`config.mk`:
```
export PLATFORM = asap7
export DESIGN_NAME = pipe_skid_stage
export DESIGN_NICKNAME = d
export VERILOG_FILES = /design/src/rtl/pipe_pkg.sv /design/src/rtl/pipe_slot.sv /design/src/rtl/pipe_skid_stage.sv
export SDC_FILE = /design/constraint.sdc
export NUM_CORES = 1
export LEC_CHECK = 0
export BUFFER_PORTS_ARGS = -buffer_cell BUFx2_ASAP7_75t_R
export CAP_MARGIN = 20
export CORE_AREA = 0.8 0.8 13.6 10
export CORNER = TC
export DETAILED_ROUTE_END_ITERATION = 10
export DIE_AREA = 0 0 14.4 10.8
export PLACE_DENSITY = 0.73
export SLEW_MARGIN = 30
export SYNTH_ARGS = -nofsm -noshare
export SYNTH_HDL_FRONTEND = slang
export SYNTH_SLANG_ARGS = --single-unit
```
`constraint.sdc`:
```
# times in ps, capacitances in fF
create_clock -name CLK -period 475 [get_ports CLK]
set_clock_uncertainty 20 [all_clocks]
set_input_delay 142.5 -clock CLK [delete_from_list [all_inputs] [get_ports CLK]]
set_output_delay 142.5 -clock CLK [all_outputs]
set_load 2 [all_outputs]
```
`src/rtl/pipe_pkg.sv`:
```
// rtl/pipe_pkg.sv - shared widths and beat type for the skid stage
package pipe_pkg;

  localparam int PIPE_PAYLOAD_W = 32;
  localparam int PIPE_RADDR_W   = 5;

  typedef struct packed {
    logic                    valid;
    logic [PIPE_RADDR_W-1:0] rd;
    logic [PIPE_PAYLOAD_W-1:0] data;
  } pipe_beat_t;

endpackage

```
`src/rtl/pipe_slot.sv`:
```
// rtl/pipe_slot.sv - one beat register with load, clear and optional zero-on-clear
module pipe_slot #(
  parameter int W             = 37,
  parameter bit ZERO_ON_CLEAR = 1'b0
) (
  input  logic         clk,
  input  logic         rst_n,
  input  logic         load_i,
  input  logic         clear_i,
  input  logic [W-1:0] d_i,
  output logic         valid_o,
  output logic [W-1:0] q_o
);

  logic         valid_q, valid_d;
  logic [W-1:0] data_q, data_d;

  // clear beats load so a flush always wins
  always_comb begin
    valid_d = valid_q;
    data_d  = data_q;
    if (clear_i) begin
      valid_d = 1'b0;
      if (ZERO_ON_CLEAR) data_d = '0;
    end else if (load_i) begin
      valid_d = 1'b1;
      data_d  = d_i;
    end
  end

  always_ff @(posedge clk or negedge rst_n) begin
    if (!rst_n) begin
      valid_q <= 1'b0;
      data_q  <= '0;
    end else begin
      valid_q <= valid_d;
      data_q  <= data_d;
    end
  end

  assign valid_o = valid_q;
  assign q_o     = data_q;

endmodule

```
`src/rtl/pipe_skid_stage.sv`:
```
// rtl/pipe_skid_stage.sv - two-slot skid pipeline stage; PIPE_FLUSH_ZERO_EN zeroes slots on flush
module pipe_skid_stage
  import pipe_pkg::*;
#(
  parameter int PAYLOAD_W = PIPE_PAYLOAD_W,
  parameter int RADDR_W   = PIPE_RADDR_W
) (
  input  logic                 CLK,
  input  logic                 RST,
  input  logic                 FLUSH,
  input  logic                 IN_VALID,
  output logic                 IN_READY,
  input  logic [PAYLOAD_W-1:0] IN_DATA,
  input  logic [RADDR_W-1:0]   IN_RD,
  output logic                 OUT_VALID,
  input  logic                 OUT_READY,
  output logic [PAYLOAD_W-1:0] OUT_DATA,
  output logic [RADDR_W-1:0]   OUT_RD,
  output logic [1:0]           OCC
);

  localparam int BW = RADDR_W + PAYLOAD_W;
`ifdef PIPE_FLUSH_ZERO_EN
  localparam bit ZERO_EN = 1'b1;
`else
  localparam bit ZERO_EN = 1'b0;
`endif

  logic          m_valid, s_valid;
  logic [BW-1:0] m_q, s_q, m_d, in_beat;
  logic          m_load, m_clear, s_load, s_clear;
  logic          in_fire, out_fire;

  assign in_beat  = {IN_RD, IN_DATA};
  // s_valid is a flop, so IN_READY never sees OUT_READY combinationally
  assign IN_READY = !s_valid;
  assign in_fire  = IN_VALID && IN_READY;
  assign out_fire = m_valid && OUT_READY;

  always_comb begin
    m_load  = 1'b0;
    m_clear = 1'b0;
    s_load  = 1'b0;
    s_clear = 1'b0;
    m_d     = in_beat;
    if (FLUSH) begin
      m_clear = 1'b1;
      s_clear = 1'b1;
    end else if (s_valid) begin
      if (out_fire) begin
        m_load  = 1'b1;
        m_d     = s_q;
        s_clear = 1'b1;
      end
    end else if (m_valid) begin
      if (in_fire && out_fire) m_load  = 1'b1;
      else if (in_fire)        s_load  = 1'b1;
      else if (out_fire)       m_clear = 1'b1;
    end else if (in_fire) begin
      m_load = 1'b1;
    end
  end

  pipe_slot #(.W(BW), .ZERO_ON_CLEAR(ZERO_EN)) u_main (
    .clk     (CLK),
    .rst_n   (RST),
    .load_i  (m_load),
    .clear_i (m_clear),
    .d_i     (m_d),
    .valid_o (m_valid),
    .q_o     (m_q)
  );

  pipe_slot #(.W(BW), .ZERO_ON_CLEAR(ZERO_EN)) u_skid (
    .clk     (CLK),
    .rst_n   (RST),
    .load_i  (s_load),
    .clear_i (s_clear),
    .d_i     (in_beat),
    .valid_o (s_valid),
    .q_o     (s_q)
  );

  assign OUT_VALID = m_valid;
  assign OUT_RD    = m_q[BW-1 -: RADDR_W];
  assign OUT_DATA  = m_q[PAYLOAD_W-1:0];
  assign OCC       = {1'b0, m_valid} + {1'b0, s_valid};

endmodule

```
==> results of run 1 <==
-- flip-flops by register name, summed over array words and instances, names as in the netlist --
name and flops:
u_main.q_o 37, u_main.valid_o 1, u_skid.valid_o 1, u_skid.q_o 37
-- worst max-delay path by stage --
| stage | start | end | slack (ps) |
|---|---|---|---|
| 2_1_floorplan | u_skid.valid_o | OCC[0] | 118 |
| 3_3_place_gp | FLUSH | u_main.q_o[12] | 75 |
| 3_5_place_dp | FLUSH | u_main.q_o[2] | 69 |
| 4_1_cts | u_main.valid_o | OCC[1] | 45 |
| 5_1_grt | u_main.valid_o | OCC[1] | 35 |
| 6_report | u_main.valid_o | OCC[1] | 44 |
-- critical path, stage by stage (launching register included) --
cell         delay, ps
DFFASRHQNx1        116
OR2x2               50
INVx1               14
BUFx2               23
-- kinds of logic after synthesis --
kind of cell    share of synthesized area [%]
buf+inv                                  11.3
other cells                            0.0781
xor+xnor                                0.286
flops                                    51.5
compound gates                           22.5
simple gates                             14.4
-- layer usage --
layer  GRT usage (%)  vias up
M1                 -     1546
M2              21.6     2287
M3              18.5      343
M4              4.08       54
M5              2.87        0
M6                 0        0
M7                 0        -
-- layout make-up --
| class | count | area, um^2 | area share [%] |
|---|---|---|---|
| Sequential cell | 76 | 28.8 | 42.6 |
| Multi-Input combinational cell | 197 | 20.8 | 30.7 |
| Timing Repair Buffer | 96 | 7.44 | 11.0 |
| Inverter | 79 | 3.47 | 5.13 |
| Tie cell | 76 | 3.32 | 4.91 |
| Tap cell | 68 | 1.98 | 2.93 |
| Clock buffer | 16 | 1.87 | 2.76 |
-- stage by stage --
step | hold slack (ps) | util, %
2_1_floorplan | 36.0 | -
3_3_place_gp | 37.9 | 56.3
3_5_place_dp | 38.1 | 56.3
4_1_cts | 37.4 | 57.9
5_1_grt | 38.3 | 57.9
6_report | 37.1 | 57.9
-- power breakdown --
| part | switching (W) | total, W | internal [W] |
|---|---|---|---|
| clock | 0.0000619 | 0.000132 | 0.0000698 |
| sequential | 0.0000355 | 0.000268 | 0.000232 |
| combinational | 0.0000686 | 0.000137 | 0.0000681 |
| total | 0.000166 | 0.000536 | 0.000370 |
-- layout by cell type (no fill, tap or decap) --
cell         instances
BUFx4                9
BUFx6f               2
BUFx3               11
AO21x1              39
OR2x2                1
INVx1               78
BUFx10               2
XOR2x2               1
DFFASRHQNx1         76
TIEHIx1             76
BUFx2               85
BUFx8                3
OA21x2               1
AO221x2              1
AOI21x1             37
NAND2x1              1
INVx2                1
OA211x2             38
AND4x1               2
OR5x1               38
NOR2x1              37
AOI211x1             1
==> metrics.txt, run 1 <==
status completed; Cell Area, Synth around 56 um^2; CP required 313 ps; sequential area share after synthesis ~51%; Setup Buffers After CTS 0; GP Congestion between 0.5 and 0.6; vias in the first global route roughly 3900; synth warn 1; Tot Pwr 0.000536 W; Vias between 4000 and 5000; Syn-to-layout area delta 20.9%; top layer in use M5; routed wl M3 ~550 um; Worst setup SP type flop; Initial Util between 40% and 50%; Mean Syn Cell Area approximately 0.14 um^2; fillcell total approximately 640; Slew Limit Headroom a little under three fifths; post-route setup TNS 0 ps; die area about 160 um^2; number of nets in the layout 577; hold_sp u_main.q_o[25]; worst slack at placement between 60 and 70 ps; H-Tree Level Count 3; Placed Area between 60 and 70 um^2; Post-CTS Resized 0; MaxCap Viol Count 0; Post-CTS Hold Buffers 0; final WL between 1000 and 1500 um; RSZ-0062 raised after global routing false; gate count of the mapped netlist just under 400; crit path time final between 400 and 500 ps; Reg2Reg Depth 5; CP endpoint kind output port; largest fanout on the critical path 19; ranking of synthesized cells by area DFFASRHQNx1, OA211x2, OR5x1, AOI21x1, AO21x1; Crit Reg-Reg Startpoint u_main.valid_o; wl on M2 between 400 and 500 um; Worst VDD drop approximately 1.7 mV; FFs w/ async S/R, synth 100%; final count of pins violating max slew 0; Post-Layout Cell Count ~610; Die Span X between 10 and 15 um; M4 WL post-DR 151 um; CTS Buf Count 9; area share of the leading cell type in the synthesized netlist around half; WHS Path Cells 1; Core Footprint roughly 120 um^2; RR Endpoint u_skid.q_o[3]; CP arrival 268 ps; flops & latches, synth 76; Antenna diodes 0; most common cell in the synthesized netlist INVx1; largest net degree at the start of global routing between 60 and 70; die height roughly 11 um; placed insts slightly below 600; initial DRC count 126; num ports between 80 and 90; leading cell types by count after synthesis INVx1, DFFASRHQNx1, AO21x1; WL/cell roughly 1.9 um; Site Rows 34; Hold Crit Class flop to flop; Top FF cell, synth DFFASRHQNx1; Clock Tree Root BUFx4; Port Buf Inserts between 80 and 90; setup slack after layout 44.1 ps; post-synthesis cell type count 19; GRT Residual Overflow 0; share of layout cells above drive strength 1 between 20 and 30%; largest area contributor in the netlist DFFASRHQNx1; Design Area, Final slightly below 70 um^2; ANT nets after route 0; Remaining DRCs 0; WS Path Type flop to output port; Leak roughly 43 nW; worst skew pair latency around 63 ps; Slew @ Worst Pin between 100 and 150 ps; Vias/cell around 7.0; Clock Path Buffers 2; FMAX roughly 2300 MHz; Sink Count 76; power per cell area about 7900 nW/um^2; register-to-register setup slack approximately 100 ps; drt first pass iters 4; clk slew on worst S/H paths roughly 23 ps; Hold Crit Endpoint u_main.q_o[25]; Total GRT Usage 9.57%; first-pass GRT wire length approximately 1900 um; Setup Viol. Count Final 0; HPWL Detailed about 800 um; CTS tree done; Final Cycle Share approximately nine tenths; Hold Violations, Final 0
No activity file was read; power rests on OpenSTA's default activity.
==> inputs of run 2 (changes only) <==
Settings changed: CTS_BUF_LIST set to BUFx8_ASAP7_75t_R BUFx16f_ASAP7_75t_R.
==> run 2 against run 1 <==
Net effect: critical path depth unchanged; design area grew 0.62%; routed wire length is 0.26% higher; via count is 0.50% lower; die area unchanged; first-iteration DRC count rose by 2.4%; clock power is 15% higher; setup slack gained 16 ps; count of clock-buffer cells in the layout fell by 4; critical path type unchanged.
==> metrics.txt, run 2 (synthesized netlist as in run 1, its figures left out) <==
status completed; CTS Buf Count 9 (unchanged); vias in the first global route 3879 (-0.052%); Site Rows 34 (unchanged); Final Cycle Share 87.4% (-3.3 points); RSZ-0062 raised after global routing false; Initial Util 47.9% (unchanged); worst skew pair latency 53 ps (-10 ps); Setup Buffers After CTS 0 (unchanged); Clock Path Buffers 2 (unchanged); CP endpoint kind output port; post-route setup TNS 0 ps (unchanged); Post-CTS Hold Buffers 0 (unchanged); Leak 43.8 nW (+1.6%); H-Tree Level Count 3 (unchanged); share of layout cells above drive strength 1 28.1% (-0.56 points); largest fanout on the critical path 19 (unchanged); Worst setup SP type flop; die height 10.8 um (unchanged); Total GRT Usage 9.67% (+0.10 points); CTS tree done; die area 156 um^2 (unchanged); routed wl M3 554 um (unchanged); Hold Crit Class flop to flop; FMAX 2410 MHz (+3.8%); Antenna diodes 0 (unchanged); largest net degree at the start of global routing 68 (unchanged); MaxCap Viol Count 0 (unchanged); CP arrival 253 ps (-16 ps); crit path time final 415 ps (-15.6 ps); M4 WL post-DR 148 um (-2.0%); Reg2Reg Depth 5 (unchanged); clk slew on worst S/H paths 15 ps (-8 ps); P_int 0.000388 W (+4.9%); Worst VDD drop 2.10 mV (+27%); Comb power frac 24.6% (-0.9 points); num ports 83 (unchanged); Hold Violations, Final 0 (unchanged); most common cell after layout, fill and taps aside BUFx2; initial DRC count 129 (+2.4%); Vias/cell 6.92 (-0.50%); first-pass GRT wire length 1900 um (+0.48%); Flop pwr share 48.2% (-1.7 points); Tot Pwr 0.000557 W (+3.9%); Port Buf Inserts 82 (unchanged); GRT Residual Overflow 0 (unchanged); Clock Tree Root BUFx8; final count of pins violating max slew 0 (unchanged); Die Span X 14.4 um (unchanged); Slew @ Worst Pin 135 ps (-4.13 ps); CP required 313 ps (about the same); Setup Viol. Count Final 0 (unchanged); Post-CTS Resized 0 (unchanged); Syn-to-layout area delta 21.7%; Sink Count 76 (unchanged); WL/cell 1.93 um (+0.26%); power per cell area 8180 nW/um^2 (+3.3%); HPWL Detailed 797 um (unchanged); GP Congestion 0.548 (unchanged); most frequent cells in the layout BUFx2, INVx1, DFFASRHQNx1, TIEHIx1, AO21x1; switch share 30.3% (-0.66 points); Slew Limit Headroom 57.7% (+1.3 points); WHS Path Cells 1 (unchanged); Core Footprint 117 um^2 (unchanged); wl on M2 427 um (+0.23%); ANT nets after route 0 (unchanged); final WL 1180 um (+0.26%); Sw Pwr 0.000169 W (+1.7%); clock group share of total power 27.2% (+2.6 points); WS Path Type flop to output port; number of nets in the layout 577 (unchanged); Vias 4209 (-0.50%); fillcell total 640 (+0.47%); drt first pass iters 5 (+1); Remaining DRCs 0 (unchanged)
-- run 2: cell count changes in the layout (fill, tap and decap cells not counted) --
cell and delta:
BUFx8 +9, INVx2 +1, BUFx4 -9, BUFx10 -1, BUFx2 -3, INVx1 +3
-- run 2: power groups by stage --
stage / Combinational, W / Sequential (W) / Clock, W
floorplan: 0.0000998 / 0.000266 / 0
global placement: 0.000135 / 0.000271 / 0
detailed placement: 0.000136 / 0.000272 / 0
CTS: 0.000137 / 0.000269 / 0.000153
global route: 0.000145 / 0.000272 / 0.000160
finish: 0.000137 / 0.000269 / 0.000152
-- run 2: cell type report --
type | count | area (um^2) | area share [%]
sequential | 76 | 28.8 | 42.3
inverter | 79 | 3.47 | 5.09
multi-input combinational | 197 | 20.8 | 30.5
tie | 76 | 3.32 | 4.88
tap | 68 | 1.98 | 2.91
clock inverter | 4 | 0.190 | 0.278
timing repair buffer | 96 | 7.44 | 10.9
clock buffer | 12 | 2.10 | 3.08
-- run 2: path summary, 6_finish.rpt --
path                                 from        endpoint  slack, ps
max in group asynchronous             RST  u_main.q_o[14]        251
max reg2reg                u_main.valid_o  u_skid.q_o[33]        111
min in group asynchronous             RST  u_main.q_o[24]         88
max                        u_main.valid_o          OCC[1]         60
min                        u_main.q_o[25]  u_main.q_o[25]         37
min reg2reg                u_main.q_o[25]  u_main.q_o[25]         37
-- run 2: routing by layer --
layer	vias up	share of wire (%)	GRT usage, %
M7	-	0	0
M6	0	0	0
M5	0	3.8	3.04
M4	57	13	4.28
M3	352	47	18.6
M2	2254	36	21.7
M1	1546	-	-
-- run 2: through the flow --
stage               hold WS [ps]  worst slack (ps)  utilization, %  instances  instance area (um^2)
floorplan                   36.0               118               -        464                  59.3
global placement            37.9              75.1            56.3        592                  65.8
detailed placement          38.1              68.9            56.3        592                  65.8
CTS                         37.8              58.2            58.2        608                  68.1
global route                38.8              49.2            58.2        608                  68.1
finish                      37.4              59.7            58.2        608                  68.1
-- run 2: critical path: stages (launching register included) --
cell,delay [ps]
DFFASRHQNx1,112
OR2x2,49
INVx1,14
BUFx2,23
==> inputs of run 3 (changes only) <==
Settings changed: BUFFER_PORTS_ARGS -buffer_cell BUFx2_ASAP7_75t_R to unset, DONT_BUFFER_PORTS set to 1, PLACE_DENSITY 0.73 to 0.67.
==> run 3 against run 2 <==
Net effect: critical endpoint is now OCC[0]; core utilization fell by 5.5 points; maximum frequency fell by 0.23%; die area did not move; power fell by 6.0%; combinational power fell by 24%; critical path type unchanged; sequential share of layout area rose by 4.5 points; hold slack improved by 0.060 ps.
==> metrics.txt, run 3 (synthesized netlist as in run 1, its figures left out) <==
final WL 1190 um (+0.94%); die area 156 um^2 (unchanged); num ports 83 (unchanged); Slowest-stage cell, CP DFFASRHQNx1; drt first pass iters 4 (-1); first-pass GRT wire length 1900 um (about the same); RR Endpoint u_main.q_o[5]; CP endpoint kind output port; worst skew pair latency 54 ps (about the same); largest fanout on the critical path 16 (-3); HPWL Detailed 781 um (-2.1%); die height 10.8 um (unchanged); CTS tree done; Post-CTS Resized 0 (unchanged); WS Path Type flop to output port; Initial Util 47.9% (unchanged); CP required 313 ps (about the same); Clock Path Buffers 2 (unchanged); Port Buf Inserts 0 (-100%); Slew @ Worst Pin 128 ps (-7.40 ps); largest net degree at the start of global routing 77 (+13%); wl on M2 451 um (+5.6%); Post-CTS Hold Buffers 0 (unchanged); final hold slack 37.4 ps (+0.0604 ps); crit path time final 416 ps (+0.975 ps); area of the multi-input gates 20.8 um^2 (unchanged); ANT nets after route 0 (unchanged); Vias 3938 (-6.4%); FMAX 2400 MHz (-0.23%); MaxCap Viol Count 0 (unchanged); Clock Tree Root BUFx8; register-to-register setup slack 106 ps (-5 ps); CTS Buf Count 9 (unchanged); Crit Reg-Reg Startpoint u_main.valid_o; worst-path cell chain BUFx3 -> XOR2x2; WL/cell 2.27 um (+18%); Sink Count 76 (unchanged); final count of pins violating max slew 0 (unchanged); most frequent cells in the layout INVx1, DFFASRHQNx1, TIEHIx1, AO21x1; Reg2Reg Depth 5 (unchanged); Worst VDD drop 2.09 mV (-0.71%); Core Footprint 117 um^2 (unchanged); Vias/cell 7.54 (+9.0%); Die Span X 14.4 um (unchanged); GRT Residual Overflow 0 (unchanged); most common cell after layout, fill and taps aside INVx1; initial DRC count 133 (+3.1%); clk slew on worst S/H paths 16 ps (about the same); power per cell area 8490 nW/um^2 (+3.9%); vias in the first global route 3640 (-6.2%); Hold Crit Endpoint u_main.q_o[14]; register area 28.8 um^2 (unchanged); GP Congestion 0.532 (-3.0%); status completed; setup slack after layout 58.7 ps (-0.975 ps); Remaining DRCs 0 (unchanged); Slew Limit Headroom 60.0% (+2.3 points); Worst setup SP type flop; routed wl M3 499 um (-9.9%); Hold Crit Class flop to flop; hold_sp u_main.q_o[14]; CP arrival 254 ps (about the same); Final Cycle Share 87.6% (+0.21 points); worst slack at placement 110 ps (+41.6 ps); Hold Violations, Final 0 (unchanged); Setup Viol. Count Final 0 (unchanged); M4 WL post-DR 175 um (+18%); number of nets in the layout 491 (-15%); Leak 37.0 nW (-15%); RSZ-0062 raised after global routing false; post-route setup TNS 0 ps (unchanged); share of layout cells above drive strength 1 15.0% (-13 points); critical path's largest stage delay 106 ps (-7 ps); Syn-to-layout area delta 10.1%; H-Tree Level Count 3 (unchanged); Setup Buffers After CTS 0 (unchanged); Antenna diodes 0 (unchanged); Total GRT Usage 9.72% (+0.046 points); WHS Path Cells 1 (unchanged); Site Rows 34 (unchanged); fillcell total 619 (-3.3%)
[run 3: critical path, delay by kind of cell, from the launching register on]
family / cells / cell delay [ps]
xor gates and xnor gates: 1 / 41
buffers and inverters: 1 / 49
DFF: 1 / 106
[run 3: worst max-delay path by stage]
stage | from | endpoint | slack (ps) | depth (start not counted)
4_1_cts | u_skid.valid_o | OCC[0] | 61 | 2
2_1_floorplan | u_skid.valid_o | OCC[0] | 118 | 3
3_3_place_gp | u_main.valid_o | u_main.q_o[5] | 114 | 5
5_1_grt | u_skid.valid_o | OCC[0] | 51 | 2
6_report | u_skid.valid_o | OCC[0] | 59 | 2
3_5_place_dp | u_main.valid_o | u_main.q_o[5] | 110 | 5
[run 3: metal layers]
metal  vias to the layer above  share of wire (%)  track usage, %
M6                           0                  0               0
M7                           -                  0               0
M1                        1374                  -               -
M5                           0                5.1            3.29
M3                         320                 42            17.0
M2                        2191                 38            22.6
M4                          53                 15            5.32
[run 3: area by class of cell]
cell class	count	area share, %
flip-flops and latches	76	46.7
multi-input cells	197	33.8
inverters	79	5.63
tie cells	76	5.39
well taps	68	3.22
clock buffers	11	3.12
repair buffers	10	1.61
clock inverters	5	0.520
[run 3: power by group]
| group | internal [W] | leakage, nW | switching, W |
|---|---|---|---|
| registers | 0.000233 | 13.9 | 0.0000351 |
| clock network | 0.0000815 | 2.93 | 0.0000696 |
| logic | 0.0000481 | 20.2 | 0.0000562 |
[run 3: metrics by stage]
| step | util, % | power [W] | std cells | cell area, um^2 |
|---|---|---|---|---|
| 3_5_place_dp | 50.8 | 0.000376 | 506 | 59.4 |
| 5_1_grt | 52.7 | 0.000540 | 522 | 61.6 |
| 4_1_cts | 52.7 | 0.000525 | 522 | 61.6 |
| 6_report | 52.7 | 0.000524 | 522 | 61.6 |
| 2_1_floorplan | - | 0.000366 | 464 | 59.3 |
| 3_3_place_gp | 50.8 | 0.000374 | 506 | 59.4 |
